--- src/rtl/kp_pkg.sv ---
// kp_pkg: shared MIDI constants, FSM encodings and note helpers
// for the Karplus-Strong MIDI voice controller.
package kp_pkg;

  localparam int FS_HZ    = 96000;
  localparam int MIN_NOTE = 43;

  localparam logic [3:0] NOTE_OFF    = 4'h8;
  localparam logic [3:0] NOTE_ON     = 4'h9;
  localparam logic [3:0] CC          = 4'hB;
  localparam logic [7:0] SYSEX_START = 8'hF0;
  localparam logic [7:0] SYSEX_END   = 8'hF7;

  typedef enum logic [2:0] {
    P_IDLE,
    P_DATA1,
    P_DATA2,
    P_SKIP1,
    P_SYSEX
  } parse_t;

  typedef enum logic [1:0] {
    T_IDLE,
    T_HOLD,
    T_GAP
  } trig_t;

  function automatic logic [6:0] fold_note(
    input logic [6:0] n,
    input int         min_n
  );
    logic [6:0] f;
    f = n;
    for (int i = 0; i < 11; i++)
      if (int'(f) < min_n) f = f + 7'd12;
    return f;
  endfunction

  // Elaboration-time only: period in samples, saturated to 10 bits
  function automatic logic [9:0] note_period(
    input int n,
    input int fs
  );
    real p;
    p = real'(fs) / (440.0 * (2.0 ** (real'(n - 69) / 12.0)));
    if (p > 1023.0) return 10'd1023;
    return 10'($rtoi(p + 0.5));
  endfunction

endpackage

--- src/rtl/kp_note_period_rom.sv ---
// kp_note_period_rom: 128x10 note-to-period table with a
// registered output, built at elaboration from the sample rate.
module kp_note_period_rom
  import kp_pkg::*;
#(
  parameter int FS = FS_HZ
) (
  input  logic       i_clk,
  input  logic [6:0] i_addr,
  output logic [9:0] o_q
);

  logic [9:0] w_tab [128];
  logic [9:0] r_q;

  for (genvar g = 0; g < 128; g++) begin : g_rom
    localparam logic [9:0] P = note_period(g, FS);
    assign w_tab[g] = P;
  end

  always_ff @(posedge i_clk)
    r_q <= w_tab[i_addr];

  assign o_q = r_q;

endmodule

--- src/rtl/kp_midi_voice_ctrl.sv ---
// kp_midi_voice_ctrl: monophonic last-note MIDI front end for the KP voice.
// Define KP_MIDI_CC_EN to enable CC74 filter select and CC72 release decay.
module kp_midi_voice_ctrl
  import kp_pkg::*;
#(
  parameter int          TRIG_HOLD     = 8,
  parameter int          TRIG_GAP      = 8,
  parameter logic [11:0] SUSTAIN_DECAY = 12'd4090,
  parameter logic [11:0] RELEASE_DECAY = 12'd3800,
  parameter logic [2:0]  FILT_DEFAULT  = 3'd2
) (
  input  logic        audio_clk,
  input  logic        reset,
  input  logic [3:0]  midi_chan,
  input  logic [7:0]  midi_byte,
  input  logic        midi_valid,
  output logic        trig,
  output logic [6:0]  velocity,
  output logic [9:0]  delay_length,
  output logic [11:0] decay,
  output logic [2:0]  filtsw,
  output logic        note_active,
  output logic [6:0]  cur_note
);

  parse_t      r_pst;
  logic [7:0]  r_rs;
  logic        r_rs_vld;
  logic [6:0]  r_d1;
  logic        r_on;
  logic        r_off;
  logic [6:0]  r_evn;
  logic [6:0]  r_evv;

  trig_t       r_tst;
  logic [7:0]  r_tcnt;
  logic        r_trig;
  logic [6:0]  r_vel;
  logic [9:0]  r_len;
  logic [11:0] r_dec;
  logic        r_act;
  logic [6:0]  r_cur;

  logic [6:0]  w_addr;
  logic [9:0]  w_period;
  logic [11:0] w_rel;
  logic [2:0]  w_filt;
  logic [3:0]  w_type;
  logic        w_match;
  logic        w_rt, w_sx, w_sxs, w_sys;
  logic        w_chs, w_dat;
  logic        w_non, w_noff;

  // Byte classes are mutually exclusive and cover every byte
  assign w_rt  = midi_byte[7:3] == 5'b11111;
  assign w_sx  = !w_rt && r_pst == P_SYSEX;
  assign w_sxs = !w_rt && r_pst != P_SYSEX &&
                 midi_byte == SYSEX_START;
  assign w_sys = !w_rt && r_pst != P_SYSEX &&
                 midi_byte[7:4] == 4'hF &&
                 midi_byte != SYSEX_START;
  assign w_chs = r_pst != P_SYSEX && midi_byte[7] &&
                 midi_byte[7:4] != 4'hF;
  assign w_dat = r_pst != P_SYSEX && !midi_byte[7];

  assign w_type  = r_rs[7:4];
  assign w_match = r_rs[3:0] == midi_chan;
  assign w_non   = w_type == NOTE_ON && midi_byte[6:0] != 7'd0;
  assign w_noff  = w_type == NOTE_OFF ||
                   (w_type == NOTE_ON && midi_byte[6:0] == 7'd0);

`ifdef KP_MIDI_CC_EN
  logic [2:0]  r_filt;
  logic [11:0] r_rel;
  logic        w_cc74, w_cc72;
  assign w_cc74 = w_type == CC && r_d1 == 7'd74;
  assign w_cc72 = w_type == CC && r_d1 == 7'd72;
  assign w_filt = r_filt;
  assign w_rel  = r_rel;
`else
  assign w_filt = FILT_DEFAULT;
  assign w_rel  = RELEASE_DECAY;
`endif

  always_ff @(posedge audio_clk) begin
    if (reset) begin
      r_pst    <= P_IDLE;
      r_rs     <= 8'h00;
      r_rs_vld <= 1'b0;
      r_d1     <= 7'd0;
      r_on     <= 1'b0;
      r_off    <= 1'b0;
      r_evn    <= 7'd0;
      r_evv    <= 7'd0;
`ifdef KP_MIDI_CC_EN
      r_filt   <= FILT_DEFAULT;
      r_rel    <= RELEASE_DECAY;
`endif
    end else begin
      r_on  <= 1'b0;
      r_off <= 1'b0;
      if (midi_valid) begin
        unique case (1'b1)
          w_rt: ;
          w_sx: if (midi_byte == SYSEX_END) r_pst <= P_IDLE;
          w_sxs: begin
            r_pst    <= P_SYSEX;
            r_rs_vld <= 1'b0;
          end
          w_sys: begin
            r_pst    <= P_IDLE;
            r_rs_vld <= 1'b0;
          end
          w_chs: begin
            r_rs     <= midi_byte;
            r_rs_vld <= 1'b1;
            r_pst    <= (midi_byte[7:5] == 3'b110) ?
                        P_SKIP1 : P_DATA1;
          end
          w_dat: begin
            unique case (r_pst)
              P_IDLE: begin
                if (r_rs_vld && r_rs[7:5] != 3'b110) begin
                  r_d1  <= midi_byte[6:0];
                  r_pst <= P_DATA2;
                end
              end
              P_DATA1: begin
                r_d1  <= midi_byte[6:0];
                r_pst <= P_DATA2;
              end
              P_DATA2: begin
                r_pst <= P_IDLE;
                if (w_match) begin
                  unique case (1'b1)
                    w_non: begin
                      r_on  <= 1'b1;
                      r_evn <= r_d1;
                      r_evv <= midi_byte[6:0];
                    end
                    w_noff: begin
                      r_off <= 1'b1;
                      r_evn <= r_d1;
                    end
`ifdef KP_MIDI_CC_EN
                    w_cc74: r_filt <= midi_byte[6:4];
                    w_cc72: r_rel  <= 12'd3072 +
                      {2'b00, midi_byte[6:0], 3'b000};
`endif
                    default: ;
                  endcase
                end
              end
              P_SKIP1: r_pst <= P_IDLE;
              default: r_pst <= P_IDLE;
            endcase
          end
          default: ;
        endcase
      end
    end
  end

  // ROM address is the held DATA1 note, so the period is ready one cycle after dispatch
  assign w_addr = fold_note(r_d1, MIN_NOTE);

  kp_note_period_rom #(
    .FS (FS_HZ)
  ) u_rom (
    .i_clk  (audio_clk),
    .i_addr (w_addr),
    .o_q    (w_period)
  );

  always_ff @(posedge audio_clk) begin
    if (reset) begin
      r_trig <= 1'b1;
      r_vel  <= 7'd0;
      r_len  <= 10'd218;
      r_dec  <= RELEASE_DECAY;
      r_act  <= 1'b0;
      r_cur  <= 7'd69;
      r_tst  <= T_IDLE;
      r_tcnt <= 8'd0;
    end else begin
      if (r_on) begin
        r_cur <= r_evn;
        r_vel <= r_evv;
        r_act <= 1'b1;
        r_dec <= SUSTAIN_DECAY;
        r_len <= w_period;
      end else if (r_off && r_evn == r_cur) begin
        r_act <= 1'b0;
        r_dec <= w_rel;
      end
      unique case (r_tst)
        T_IDLE: begin
          if (r_on) begin
            r_tst  <= T_HOLD;
            r_trig <= 1'b0;
            r_tcnt <= 8'(TRIG_HOLD - 1);
          end
        end
        T_HOLD: begin
          if (r_on) begin
            r_tst  <= T_GAP;
            r_trig <= 1'b1;
            r_tcnt <= 8'(TRIG_GAP - 1);
          end else if (r_tcnt == 8'd0) begin
            r_tst  <= T_IDLE;
            r_trig <= 1'b1;
          end else begin
            r_tcnt <= r_tcnt - 8'd1;
          end
        end
        T_GAP: begin
          if (r_tcnt == 8'd0) begin
            r_tst  <= T_HOLD;
            r_trig <= 1'b0;
            r_tcnt <= 8'(TRIG_HOLD - 1);
          end else begin
            r_tcnt <= r_tcnt - 8'd1;
          end
        end
        default: begin
          r_tst  <= T_IDLE;
          r_trig <= 1'b1;
        end
      endcase
    end
  end

  assign trig         = r_trig;
  assign velocity     = r_vel;
  assign delay_length = r_len;
  assign decay        = r_dec;
  assign filtsw       = w_filt;
  assign note_active  = r_act;
  assign cur_note     = r_cur;

endmodule
--- config.mk ---
export PLATFORM = asap7
export DESIGN_NAME = kp_midi_voice_ctrl
export DESIGN_NICKNAME = d
export VERILOG_FILES = /design/src/rtl/kp_pkg.sv /design/src/rtl/kp_note_period_rom.sv /design/src/rtl/kp_midi_voice_ctrl.sv
export SDC_FILE = /design/constraint.sdc
export NUM_CORES = 1
export LEC_CHECK = 0
export ABC_AREA = 1
export BUFFER_PORTS_ARGS = -buffer_cell BUFx2_ASAP7_75t_R
export CAP_MARGIN = 20
export CORE_MARGIN = 1.2
export CORE_UTILIZATION = 54
export CORNER = BC
export CTS_CLUSTER_SIZE = 30
export DETAILED_ROUTE_END_ITERATION = 6
export GPL_TIMING_DRIVEN = 0
export PLACE_DENSITY = 0.78
export SETUP_SLACK_MARGIN = 20.0
export SYNTH_ARGS = -nofsm -noshare
export SYNTH_HDL_FRONTEND = slang
export SYNTH_SLANG_ARGS = --single-unit
--- constraint.sdc ---
# times in ps, capacitances in fF
create_clock -name audio_clk -period 450 [get_ports audio_clk]
set_clock_uncertainty 5 [all_clocks]
set_input_delay 22.5 -clock audio_clk [delete_from_list [all_inputs] [get_ports audio_clk]]
set_output_delay 22.5 -clock audio_clk [all_outputs]
set_load 5 [all_outputs]
--- asap7_excerpts/config.mk ---
# Some lines of asap7/config.mk
# A value set with ?= is a default, which the design's own settings replace.
export DONT_USE_CELLS          = *x1p*_ASAP7* *xp*_ASAP7*
export DONT_USE_CELLS          += SDF* ICG*
export PLACE_DENSITY ?= 0.60
export MIN_ROUTING_LAYER       ?= M2
export MIN_CLK_ROUTING_LAYER   ?= M4
export MAX_ROUTING_LAYER       ?= M7
--- asap7_excerpts/tech.lef ---
# Some lines of asap7/lef/asap7_tech_1x_201209.lef
LAYER M1
  TYPE ROUTING ;
  DIRECTION VERTICAL ;
  PITCH 0.036 ;
  WIDTH 0.018 ;
END M1
LAYER M2
  TYPE ROUTING ;
  DIRECTION HORIZONTAL ;
  WIDTH 0.018 ;
  PITCH 0.045 0.036 ;
END M2
LAYER M3
  TYPE ROUTING ;
  DIRECTION VERTICAL ;
  PITCH 0.036 ;
  WIDTH 0.018 ;
END M3
LAYER M4
  TYPE ROUTING ;
  DIRECTION HORIZONTAL ;
  PITCH 0.048 ;
  WIDTH 0.024 ;
END M4
LAYER M5
  TYPE ROUTING ;
  DIRECTION VERTICAL ;
  PITCH 0.048 ;
  WIDTH 0.024 ;
END M5
LAYER M6
  TYPE ROUTING ;
  DIRECTION HORIZONTAL ;
  PITCH 0.064 ;
  WIDTH 0.032 ;
END M6
LAYER M7
  TYPE ROUTING ;
  DIRECTION VERTICAL ;
  PITCH 0.064 ;
  WIDTH 0.032 ;
  TYPE ROUTING ;
  DIRECTION VERTICAL ;
END M7
# Some lines of asap7/lef/asap7sc7p5t_28_R_1x_220121a.lef
SITE asap7sc7p5t
  CLASS CORE ;
  SIZE 0.054 BY 0.270 ;
END asap7sc7p5t
--- asap7_excerpts/setRC.tcl ---
# Some lines of asap7/setRC.tcl
# kohm/um and fF/um, for estimates until the routed wires are extracted.
set_layer_rc -layer M2 -resistance 4.62311E-02 -capacitance 1.84542E-01
set_layer_rc -layer M3 -resistance 3.63251E-02 -capacitance 1.53955E-01
set_layer_rc -layer M4 -resistance 2.03083E-02 -capacitance 1.89434E-01
set_layer_rc -layer M5 -resistance 1.93005E-02 -capacitance 1.71593E-01
set_layer_rc -layer M6 -resistance 1.18619E-02 -capacitance 1.76146E-01
set_layer_rc -layer M7 -resistance 1.25311E-02 -capacitance 1.47030E-01
set_wire_rc -signal -resistance 3.23151E-02 -capacitance 1.73323E-01
set_wire_rc -clock -resistance 5.13971E-02 -capacitance 1.44549E-01
--- asap7_excerpts/cells.lib ---
/* Parts of the Liberty data used for synthesis and timing (excerpt, values as in the source). It
   holds, for a selection of cell families, the type with the most instances after synthesis. It
   also covers part of the worst setup path after synthesis. Delay tables are given for some arcs of
   that path, cut to the rows and columns near its slews and loads. The other tables are samples,
   cut to their first index points. Units and nominal conditions, the same in each file, are given
   once. Everything else is left out. */
/* asap7/lib/NLDM/asap7sc7p5t_INVBUF_RVT_FF_nldm_220122.lib.gz */
library (asap7sc7p5t_INVBUF_RVT_FF_nldm_211120) {
  delay_model : table_lookup;
  capacitive_load_unit (1,ff);
  leakage_power_unit : "1pW";
  time_unit : "1ps";
  voltage_unit : "1V";
  nom_temperature : 0;
  nom_voltage : 0.77;
  operating_conditions (PVT_0P77V_0C) {
    process : 1;
    temperature : 0;
    voltage : 0.77;
  }
  lu_table_template (delay_template_7x7_x1) {
    variable_1 : input_net_transition;
    variable_2 : total_output_net_capacitance;
  }
  cell (INVx1_ASAP7_75t_R) {
    area : 0.04374;
    leakage_power () {
      value : 32.6162;
    }
    pin (Y) {
      direction : output;
      function : "!A";
      max_capacitance : 46.08;
    }
    pin (A) {
      direction : input;
      capacitance : 0.683716;
    }
  }
  cell (INVx2_ASAP7_75t_R) {
    area : 0.05832;
    pin (Y) {
      direction : output;
      function : "!A";
      max_capacitance : 92.16;
      timing () {
        related_pin : "A";
        timing_sense : negative_unate;
        timing_type : combinational;
        cell_fall (delay_template_7x7_x1) {
          index_1 ("40, 80");
          index_2 ("2.88, 5.76, 11.52");
          values ( \
            "12.6278, 18.3764, 26.9845", \
            "15.9492, 23.5895, 35.3561" \
          );
        }
      }
    }
    pin (A) {
      direction : input;
      capacitance : 1.32045;
    }
  }
}
/* asap7/lib/NLDM/asap7sc7p5t_OA_RVT_FF_nldm_211120.lib.gz */
library (asap7sc7p5t_OA_RVT_FF_nldm_211120) {
  lu_table_template (delay_template_7x7_x1) {
    variable_1 : input_net_transition;
    variable_2 : total_output_net_capacitance;
  }
  cell (OAI21x1_ASAP7_75t_R) {
    area : 0.11664;
    pin (Y) {
      direction : output;
      function : "(!A1 * !A2) + (!B)";
      max_capacitance : 46.08;
      timing () {
        related_pin : "A1";
        timing_sense : negative_unate;
        timing_type : combinational;
        cell_rise (delay_template_7x7_x1) {
          index_1 ("10, 20, 40");
          index_2 ("0.72, 1.44, 2.88, 5.76, 11.52");
          values ( \
            "9.12952, 11.0154, 14.7337, 22.0504, 36.7651", \
            "11.6419, 13.9745, 17.9575, 25.3339, 39.8842", \
            "15.0582, 18.0923, 23.2044, 31.831, 46.4458" \
          );
        }
      }
    }
    pin (A1) {
      direction : input;
      capacitance : 1.23921;
    }
    pin (A2) {
      direction : input;
      capacitance : 1.07892;
    }
    pin (B) {
      direction : input;
      capacitance : 1.37889;
    }
  }
}
/* asap7/lib/NLDM/asap7sc7p5t_SIMPLE_RVT_FF_nldm_211120.lib.gz */
library (asap7sc7p5t_SIMPLE_RVT_FF_nldm_250407) {
  lu_table_template (delay_template_7x7) {
    variable_1 : input_net_transition;
    variable_2 : total_output_net_capacitance;
  }
  cell (NAND2x1_ASAP7_75t_R) {
    area : 0.08748;
    cell_leakage_power : 73.0228;
    leakage_power () {
      value : 73.0228;
    }
    pin (Y) {
      direction : output;
      function : "(!A) + (!B)";
      max_capacitance : 46.08;
    }
    pin (A) {
      direction : input;
      capacitance : 1.07898;
    }
    pin (B) {
      direction : input;
      capacitance : 1.08055;
    }
  }
  cell (NAND2x2_ASAP7_75t_R) {
    area : 0.1458;
    pin (Y) {
      direction : output;
      function : "(!A) + (!B)";
      max_capacitance : 92.16;
      timing () {
        related_pin : "B";
        timing_sense : negative_unate;
        timing_type : combinational;
        cell_rise (delay_template_7x7) {
          index_1 ("10, 20, 40");
          index_2 ("5.76, 11.52");
          values ( \
            "14.0515, 21.8378", \
            "17.418, 25.23", \
            "22.9483, 32.1045" \
          );
        }
      }
    }
    pin (A) {
      direction : input;
      capacitance : 2.09909;
    }
    pin (B) {
      direction : input;
      capacitance : 2.22176;
    }
  }
  cell (NOR2x1_ASAP7_75t_R) {
    area : 0.08748;
    pin (Y) {
      direction : output;
      function : "(!A * !B)";
      max_capacitance : 46.08;
      timing () {
        related_pin : "B";
        timing_sense : negative_unate;
        timing_type : combinational;
        cell_fall (delay_template_7x7) {
          index_1 ("10, 20, 40");
          index_2 ("1.44, 2.88");
          values ( \
            "9.07232, 12.5792", \
            "11.4265, 15.6103", \
            "14.5169, 20.0074" \
          );
        }
      }
    }
    pin (A) {
      direction : input;
      capacitance : 1.08944;
    }
    pin (B) {
      direction : input;
      capacitance : 1.10419;
    }
  }
}
/* asap7/lib/NLDM/asap7sc7p5t_SEQ_RVT_FF_nldm_220123.lib */
library (asap7sc7p5t_SEQ_RVT_FF_nldm_220123) {
  lu_table_template (delay_template_7x7) {
    variable_1 : input_net_transition;
    variable_2 : total_output_net_capacitance;
  }
  power_lut_template (passive_power_template_7x1) {
    variable_1 : input_transition_time;
  }
  cell (DFFHQNx1_ASAP7_75t_R) {
    area : 0.2916;
    leakage_power () {
      value : 150.698;
    }
    pin (QN) {
      direction : output;
      function : "IQN";
      max_capacitance : 46.08;
      timing () {
        related_pin : "CLK";
        timing_sense : non_unate;
        timing_type : rising_edge;
        cell_rise (delay_template_7x7) {
          index_1 ("5, 10");
          index_2 ("1.44, 2.88, 5.76, 11.52");
          values ( \
            "37.0862, 42.5329, 51.6495, 67.6078", \
            "38.6193, 44.0722, 53.2093, 69.1807" \
          );
        }
      }
    }
    pin (CLK) {
      direction : input;
      capacitance : 0.52201;
      internal_power () {
        when : "(!D * !QN)";
        fall_power (passive_power_template_7x1) {
          index_1 ("5, 10");
          values ( \
            "0.729938, 0.724046" \
          );
        }
      }
    }
    pin (D) {
      direction : input;
      capacitance : 0.62135;
    }
    ff (IQN,IQNN) {
      clocked_on : "CLK";
      next_state : "!D";
    }
  }
}
# After elaboration in Yosys (flattened, before gate mapping)
# Memory sizes are Yosys's and may differ from the RTL's. A register that Yosys moved wholly into a read port is not among the register bits.
# Cells that the tools add are included.
[word_totals] ff_bits=74 romBits=1280 inputBits=15 output_inout_bits=41 wordCells=156 n_memories=1
[mem_list] name="(name not given)" depth=128 word_bits=10 rd=1 rd_clocked_by_memory_dff=1 write_ports=0 line_no="kp_note_period_rom.sv:22" text="r_q <= w_tab[i_addr];"
[op_classes] addsub=12 n_lt_le_gt_ge=11 eq_ne=25 n_mux=46 bitwise_logic=10 n_reduce_logical=35
[op_table] operator="$mux 7" n=12
[op_table] operator="$add 7x4->7 const B" n=11
[op_table] operator="$lt 7x6->1 const B" n=11
[op_table] operator="$mux 8" n=4
[op_table] operator="$pmux 8 s3" n=1
[op_table] operator="$mux 3" n=7
[op_table] operator="$reduce_and 10->1" n=2
[op_table] operator="$mux 9" n=2
[op_table] operator="$eq 8x8->1 const B" n=2
[op_table] operator="$pmux 7 s2" n=1
[op_table] operator="$eq 4x4->1 const B" n=3
[op_table] operator="$logic_and 1x1->1" n=12
[op_table] operator="$ne 3x3->1 const B" n=4
[op_table] operator="$mux 1" n=11
[op_table] operator="$mux 2" n=5
[op_table] operator="$reduce_or 10->1" n=1
[op_table] operator="$not 1->1" n=9
[op_table] operator="$reduce_and 9->1" n=1
[op_table] operator="$logic_not 8->1" n=1
[op_table] operator="$ne 8x8->1 const B" n=1
[op_table] operator="$not 7->8" n=1
[op_table] operator="$sub 8x1->8 const B" n=1
[op_table] operator="$eq 7x7->1" n=1
[op_table] operator="$logic_not 7->1" n=1
[op_table] operator="other kinds (27)" n=34

# Longest topological paths before layout
[depth] ltp_word=23 ltp_mapped=24 depth_no_buf=24

# Hierarchy
# A second synthesis with hierarchy kept.
[hier_totals] cells_unflattened=697 hier_area_um2=80.657
[by_module_without_submodules] module="kp_midi_voice_ctrl" instances=1 cells_each=493 area_per_inst_um2=58.859 seq_area_each_um2=20.704
[by_module_without_submodules] module="kp_note_period_rom" instances=1 cells_each=204 area_per_inst_um2=21.797 seq_area_each_um2=2.916

# Worst setup path after synthesis
# No wires, ideal clock.
[synth_path] kind="register to register" startpoint="register r_d1[3]" endpoint="register u_rom.r_q[2], in the netlist u_rom.o_q[2]" setup_ps=14.3 t_arrival_ps=435.2 required_time_ps=430.7 setup_slack_ps=-4.5 path_stages_with_launch=22 n_path_buf=0 path_cell_list="DFFHQNx1 -> INVx2 -> NAND2x1 -> NOR2x1 -> AOI21x1 -> NAND2x1 -> NAND2x2 -> INVx4 -> OAI21x1 -> AOI21x1 -> XOR2x2 -> NOR2x2 -> OAI21x1 -> OAI21x1 -> AOI21x1 -> OAI21x1 -> XOR2x2 -> AOI21x1 -> NAND2x1 -> NAND2x1 -> OR3x1 -> AOI21x1"
[synth_via] elab_chain_cells=23 word_cells_on_any_way=34 cone_classes="11 x add/sub; 11 x order compare; 11 x mux; 1 x bitwise"
[synth_lines] item="start: declaration" line_no="kp_midi_voice_ctrl.sv:29" text="logic [6:0] r_d1;"
[synth_lines] item="start signal: assignment" line_no="kp_midi_voice_ctrl.sv:124" text="r_d1 <= midi_byte[6:0];"
[synth_lines] item="start signal: assignment" line_no="kp_midi_voice_ctrl.sv:129" text="r_d1 <= midi_byte[6:0];"
[synth_lines] item="$add 7x4->7 or $lt 7x6->1 (tied branches)" line_no="kp_pkg.sv:35" text="if (int'(f) < min_n) f = f + 7'd12;"
[synth_lines] item="$mux 7 *" line_no="kp_pkg.sv:35"
[synth_lines] item="$add 7x4->7 or $lt 7x6->1 (tied branches)" line_no="kp_pkg.sv:35"
[synth_lines] item="$mux 7 *" line_no="kp_pkg.sv:35"
[synth_lines] item="$add 7x4->7 or $lt 7x6->1 (tied branches)" line_no="kp_pkg.sv:35"
[synth_lines] item="$mux 7 *" line_no="kp_pkg.sv:35"
[synth_lines] item="$add 7x4->7 or $lt 7x6->1 (tied branches)" line_no="kp_pkg.sv:35"
[synth_lines] item="$mux 7 *" line_no="kp_pkg.sv:35"
[synth_lines] item="[7 not listed]"
[synth_lines] item="$mux 7 *" line_no="kp_pkg.sv:35"
[synth_lines] item="$add 7x4->7 or $lt 7x6->1 (tied branches)" line_no="kp_pkg.sv:35"
[synth_lines] item="$mux 7 *" line_no="kp_pkg.sv:35"
[synth_lines] item="$add 7x4->7 or $lt 7x6->1 (tied branches)" line_no="kp_pkg.sv:35"
[synth_lines] item="$mux 7 *" line_no="kp_pkg.sv:35"
[synth_lines] item="$add 7x4->7 or $lt 7x6->1 (tied branches)" line_no="kp_pkg.sv:35"
[synth_lines] item="$mux 7 *" line_no="kp_pkg.sv:35"
[synth_lines] item="$not 7->8 (not written as such) *" line_no="kp_note_period_rom.sv:22"
[synth_lines] item="end: declaration" line_no="kp_note_period_rom.sv:14" text="logic [9:0] r_q;"
# Every way passes the cells marked *; elsewhere a longest branch is shown, timed or not.
# A chain may end at the register's enable or synchronous reset.

# Final worst setup path
[layout_path] startpoint="register r_d1[5]" endpoint="register u_rom.r_q[4], in the netlist u_rom.o_q[4]"
# Same word-level chain as after synthesis.

# Use of the excerpt's cells after synthesis
[synth_cells_by_type] lib_cell="INVx1" n=98 total_area_um2=4.287
[synth_cells_by_type] lib_cell="DFFHQNx1" n=81 total_area_um2=23.620
[synth_cells_by_type] lib_cell="NAND2x1" n=71 total_area_um2=6.211
[synth_cells_by_type] lib_cell="OAI21x1" n=50 total_area_um2=5.832
[synth_cells_by_type] lib_cell="NOR2x1" n=45 total_area_um2=3.937
[synth_cells_by_type] lib_cell="INVx2" n=10 total_area_um2=0.583
[synth_cells_by_type] lib_cell="NAND2x2" n=6 total_area_um2=0.875
[synth_cells_by_type] lib_cell="types not in the excerpt (30)" n=311 total_area_um2=32.134
[synth_cells_by_type] lib_cell="all cells" n=672 total_area_um2=77.478

# Slew, load and delay along the worst setup path after synthesis
# No wires, ideal clock.
[synth_path_start] kind="register to register" launch_clk_at_ps=0.0
[synth_path_arcs] lib_cell="DFFHQNx1" arc="CLK->QN" edges="rise->rise" input_slew_ps=0.0 load_fF=5.66 arc_delay_ps=49.8 out_arrival_ps=49.8
[synth_path_arcs] lib_cell="INVx2" arc="A->Y" edges="rise->fall" input_slew_ps=41.4 load_fF=4.29 arc_delay_ps=15.6 out_arrival_ps=65.4
[synth_path_arcs] lib_cell="NAND2x1" arc="B->Y" edges="fall->rise" input_slew_ps=19.4 load_fF=1.10 arc_delay_ps=11.4 out_arrival_ps=76.8
[synth_path_arcs] lib_cell="NOR2x1" arc="B->Y" edges="rise->fall" input_slew_ps=17.5 load_fF=2.17 arc_delay_ps=12.9 out_arrival_ps=89.6
[synth_path_arcs] lib_cell="AOI21x1" arc="A2->Y" edges="fall->rise" input_slew_ps=16.0 load_fF=3.34 arc_delay_ps=17.0 out_arrival_ps=106.6
[synth_path_arcs] lib_cell="NAND2x1" arc="B->Y" edges="rise->fall" input_slew_ps=26.5 load_fF=2.22 arc_delay_ps=13.0 out_arrival_ps=119.7
[synth_path_arcs] lib_cell="NAND2x2" arc="B->Y" edges="fall->rise" input_slew_ps=17.2 load_fF=9.89 arc_delay_ps=22.1 out_arrival_ps=141.7
[synth_path_arcs] lib_cell="INVx4" arc="A->Y" edges="rise->fall" input_slew_ps=35.3 load_fF=3.71 arc_delay_ps=9.5 out_arrival_ps=151.2
[synth_path_arcs] lib_cell="OAI21x1" arc="A1->Y" edges="fall->rise" input_slew_ps=11.9 load_fF=1.09 arc_delay_ps=10.6 out_arrival_ps=161.9
[synth_path_arcs] lib_cell="AOI21x1" arc="A2->Y" edges="rise->fall" input_slew_ps=14.2 load_fF=3.18 arc_delay_ps=12.8 out_arrival_ps=174.7
[synth_path_arcs] lib_cell="XOR2x2" arc="A->Y" edges="fall->rise" input_slew_ps=19.6 load_fF=8.75 arc_delay_ps=38.7 out_arrival_ps=213.4
[synth_path_arcs] lib_cell="NOR2x2" arc="B->Y" edges="rise->fall" input_slew_ps=30.1 load_fF=2.55 arc_delay_ps=12.4 out_arrival_ps=225.9
[synth_path_arcs] lib_cell="OAI21x1" arc="A1->Y" edges="fall->rise" input_slew_ps=21.5 load_fF=6.13 arc_delay_ps=26.8 out_arrival_ps=252.6
[synth_path_arcs] lib_cell="OAI21x1" arc="A2->Y" edges="rise->fall" input_slew_ps=42.1 load_fF=2.17 arc_delay_ps=14.5 out_arrival_ps=267.1
[synth_path_arcs] lib_cell="AOI21x1" arc="A2->Y" edges="fall->rise" input_slew_ps=19.1 load_fF=4.55 arc_delay_ps=20.8 out_arrival_ps=287.9
[synth_path_arcs] lib_cell="OAI21x1" arc="B->Y" edges="rise->fall" input_slew_ps=32.9 load_fF=8.16 arc_delay_ps=29.8 out_arrival_ps=317.7
[synth_path_arcs] lib_cell="XOR2x2" arc="A->Y" edges="fall->rise" input_slew_ps=43.9 load_fF=10.53 arc_delay_ps=45.7 out_arrival_ps=363.4
[synth_path_arcs] lib_cell="AOI21x1" arc="A2->Y" edges="rise->fall" input_slew_ps=35.7 load_fF=3.26 arc_delay_ps=16.3 out_arrival_ps=379.7
[synth_path_arcs] lib_cell="NAND2x1" arc="B->Y" edges="fall->rise" input_slew_ps=25.9 load_fF=2.06 arc_delay_ps=16.1 out_arrival_ps=395.9
[synth_path_arcs] lib_cell="NAND2x1" arc="B->Y" edges="rise->fall" input_slew_ps=21.3 load_fF=1.26 arc_delay_ps=9.5 out_arrival_ps=405.4
[synth_path_arcs] lib_cell="OR3x1" arc="A->Y" edges="fall->fall" input_slew_ps=12.3 load_fF=1.09 arc_delay_ps=21.2 out_arrival_ps=426.6
[synth_path_arcs] lib_cell="AOI21x1" arc="A2->Y" edges="fall->rise" input_slew_ps=10.9 load_fF=0.62 arc_delay_ps=8.7 out_arrival_ps=435.2
[synth_capture] t_arrival_ps=435.2 required_time_ps=430.7 setup_slack_ps=-4.5

==> summary.md <==
| Metric | Value |
|---|---|
| Register area share after synthesis | 0.3049 |
| Slew Viols, Final | 0 |
| Slew @ Worst Pin | between 50 and 60 ps |
| Largest net degree at the start of global routing | 14 |
| Inserted Clock Buffers | 9 |
| CP Max Fanout | 7 |
| Mapped Cells | ~670 |
| Final std cells w/o fill | 889 |
| Area Growth Syn to Fin | 19.59% |
| ANT cells | 0 |
| Vias in the first global route | 5448 |
| Peak VDD IR | between 4 and 5 mV |
| Final-stage net count | between 800 and 900 |
| CORE AREA | ~140 sq um |
| Final Critical Period | 427.1 ps |
| Commonest register cell after synthesis | DFFHQNx1 |
| Total power | 1.277 mW |
| Total number of vias | between 6000 and 7000 |
| Worst-Skew Late Latency | 48 ps |
| Synthesis-stage register bit count | between 80 and 90 |
| Fillers | ~700 |
| Startpoint Class | flop |
| RSZ-0062 raised after global routing | yes |
| Synth Warn # | 1 |
| CP required | between 400 and 500 ps |
| Async set-reset flop share out of synthesis | 0 |
| Hold depth | 3 |
| Std-Cell Rows | 43 |
| CTS tree | built |
| Placed cell area | ~84 sq um |
| Most used cell, CP | AOI21x1 |
| R2R Setup Slk | between 20 and 25 ps |
| Delay-heaviest family, CP | compound AO/OA/AOI/OAI gates |
| Register Area | 23.66 sq um |
| H-Tree Depth | 3 |
| Crit path max-delay cell type | DFFHQNx2 |
| Synthesized area | roughly 77 sq um |
| Final setup violation count | 0 |
| Drt initial violations | around 110 |
| CP bufs+invs | 5 |
| Final wirelength | 1632 um |
| Post-placement worst setup slack | -35.72 ps |
| Grt total ovfl | 0 |
| Die Wd | 14.38 um |
| Post-route ant nets | 0 |
| Max cap viols | 0 |
| Final core utilization | 0.6687 |
| Share of post-route cells with drive strength above 1 | 0.3711 |
| Lkg Pwr | 63.79 nW |
| RD Place Congestion | 0.5507 |
| Slew HR | 0.8161 |
| Max clock buf depth | 2 |
| Syn Area/Cell | 0.1153 sq um |
| CP Class | flop to flop |
| Die Span Y | 14.38 um |
| TritonRoute pass-1 iters | 3 |
| Pwr Density | 13780 nW/um^2 |
| Worst hold slack | 2.871 ps |
| Ports | 56 |
| Die ar. | 206.7 sq um |
| CP max stage delay | 50 ps |
| DP Cell Count | 810 |
| DR DRC count | 0 |
| Fin area | 92.66 sq um |
| Avg WL per Cell | 1.836 um |
| Slack of the critical path | approximately 23 ps |
| CTS sink cnt | 81 |
| Final Cycle Share | 0.9490 |
| CTS Root Cell | BUFx4 |
| WP depth | 22 |
| Worst r2r path cells | 22 |
| Hold WC Path Type | input port to flop |
| Multi-input logic area | 45.75 sq um |
| Status | finished clean |
| Initial Util | 0.5592 |
| First-pass GRT wire length | 2541 um |
| Hpwl dp | 1212 um |
| Final TNS setup | 0 ps |
| GRT Util Overall | 0.09207 |
| Worst path arrival time | 461 ps |
| Port Buffers | 42 |
| Vias/cell | around 6.9 |
| FMAX | 2342 MHz |
| Unique masters post-synth | 37 |
| CP Cell Sequence | BUFx6f -> OAI21x1 -> AOI21x1 -> AO21x2 -> INVx3 -> OAI21x1 -> AOI21x1 -> XOR2x2 -> NOR2x2 -> INVx2 -> AOI21x1 -> NAND2x1 -> AOI21x1 -> OAI21x1 -> XOR2x2 -> BUFx6f -> BUFx6f -> NAND2x2 -> AND2x2 -> AOI21x1 -> OAI21x1 -> NAND2x2 |
| Final hold viol count | 0 |
| Reg clk slew, reported paths | between 15 and 20 ps |
| Setup crit end kind | flop |
==> where the power goes <==
part | internal, mW | switching, mW | leakage (nW)
registers | 0.311 | 0.0111 | 12.9
logic | 0.309 | 0.405 | 48.7
clock network | 0.146 | 0.0953 | 2.23
total | 0.766 | 0.511 | 63.8
==> worst reg2reg max path: cells and delay by family, from the launching register on <==
| kind | cells | stage delay, ps |
|---|---|---|
| xor+xnor | 2 | 65 |
| flops | 1 | 50 |
| buf+inv | 5 | 69 |
| simple gates | 5 | 70 |
| compound gates | 10 | 160 |
==> final cells by class <==
cell class                 instances  area share
buffer                            42     0.03745
clock buffer                      15     0.02644
clock inverter                     1   0.0007868
inverter                         110     0.05618
multi-input combinational        437      0.4938
sequential                        81      0.2554
tap                               86     0.02707
tie                               12    0.005665
timing repair buffer             105     0.09725
==> cells in the mapped netlist (6+ instances only) <==
cell type	number	area share
OA211x2	27	0.041
AND3x1	17	0.019
BUFx2	36	0.034
DFFHQNx1	81	0.30
AOI21x1	56	0.084
XOR2x2	9	0.019
INVx1	98	0.055
OA21x2	39	0.051
AO21x1	60	0.068
AND2x2	20	0.023
INVx2	10	0.0075
OAI21x1	50	0.075
NOR2x1	45	0.051
NAND2x1	71	0.080
NAND2x2	6	0.011
AND4x1	6	0.0079
==> state kept, by name, summed over array words and instances (netlist names) <==
name          count
cur_note          7
decay             1
delay_length     10
r_d1              7
r_evn             7
r_evv             7
r_off             1
r_on              1
r_pst             3
r_rs              8
r_rs_vld          1
r_tcnt            8
r_tst             2
trig              1
u_rom.o_q        10
velocity          7
==> cells in the final DEF, fill, tap and decap left out, types with 8 or more instances in the layout <==
master    count
NAND2x1      66
OA211x2      27
AND3x1       17
BUFx6f       14
TIEHIx1       8
OAI21x1      50
DFFHQNx1     78
BUFx4         9
AO21x1       59
INVx1        92
OA21x2       39
AND2x2       20
AOI21x1      56
BUFx3        45
BUFx2        87
NAND2x2      11
NOR2x1       43
INVx2        11
XOR2x2        9
==> cell families after synthesis <==
kind of cell | after synthesis | synth area share
flops | 81 | 0.3049
other cells | 2 | 0.001129
buf+inv | 152 | 0.1090
simple gates | 183 | 0.2219
xor+xnor | 9 | 0.01863
compound gates | 245 | 0.3446
==> path summary, 6_finish.rpt <==
path | start | endpoint
worst max-delay path | r_d1[5]$_SDFFE_PP0P_ | u_rom.o_q[4]$_DFF_P_
worst min-delay path | midi_byte[5] | r_rs[5]$_SDFFE_PP0P_
worst max register to register | r_d1[5]$_SDFFE_PP0P_ | u_rom.o_q[4]$_DFF_P_
worst min register to register | cur_note[1]$_SDFFE_PP0P_ | cur_note[1]$_SDFFE_PP0P_
==> per-layer routing <==
layer	share of wire	up-vias	GRT usage	wire, um
M6	0	0	0	0
M3	0.49	372	0.1874	805
M1	-	2450	-	-
M4	0.090	35	0.02320	147
M2	0.40	3268	0.2179	650
M5	0.018	0	0.01712	29
M7	0	-	0	0
==> what timing repair did <==
action,CTS,global route
hold endpoints to repair,25,0
setup buffers,18,35
pin swaps,8,27
hold buffers,10,0
resized for setup,8,14
endpoints found under the setup margin,10,9
Power figures use the tool's default switching activity.
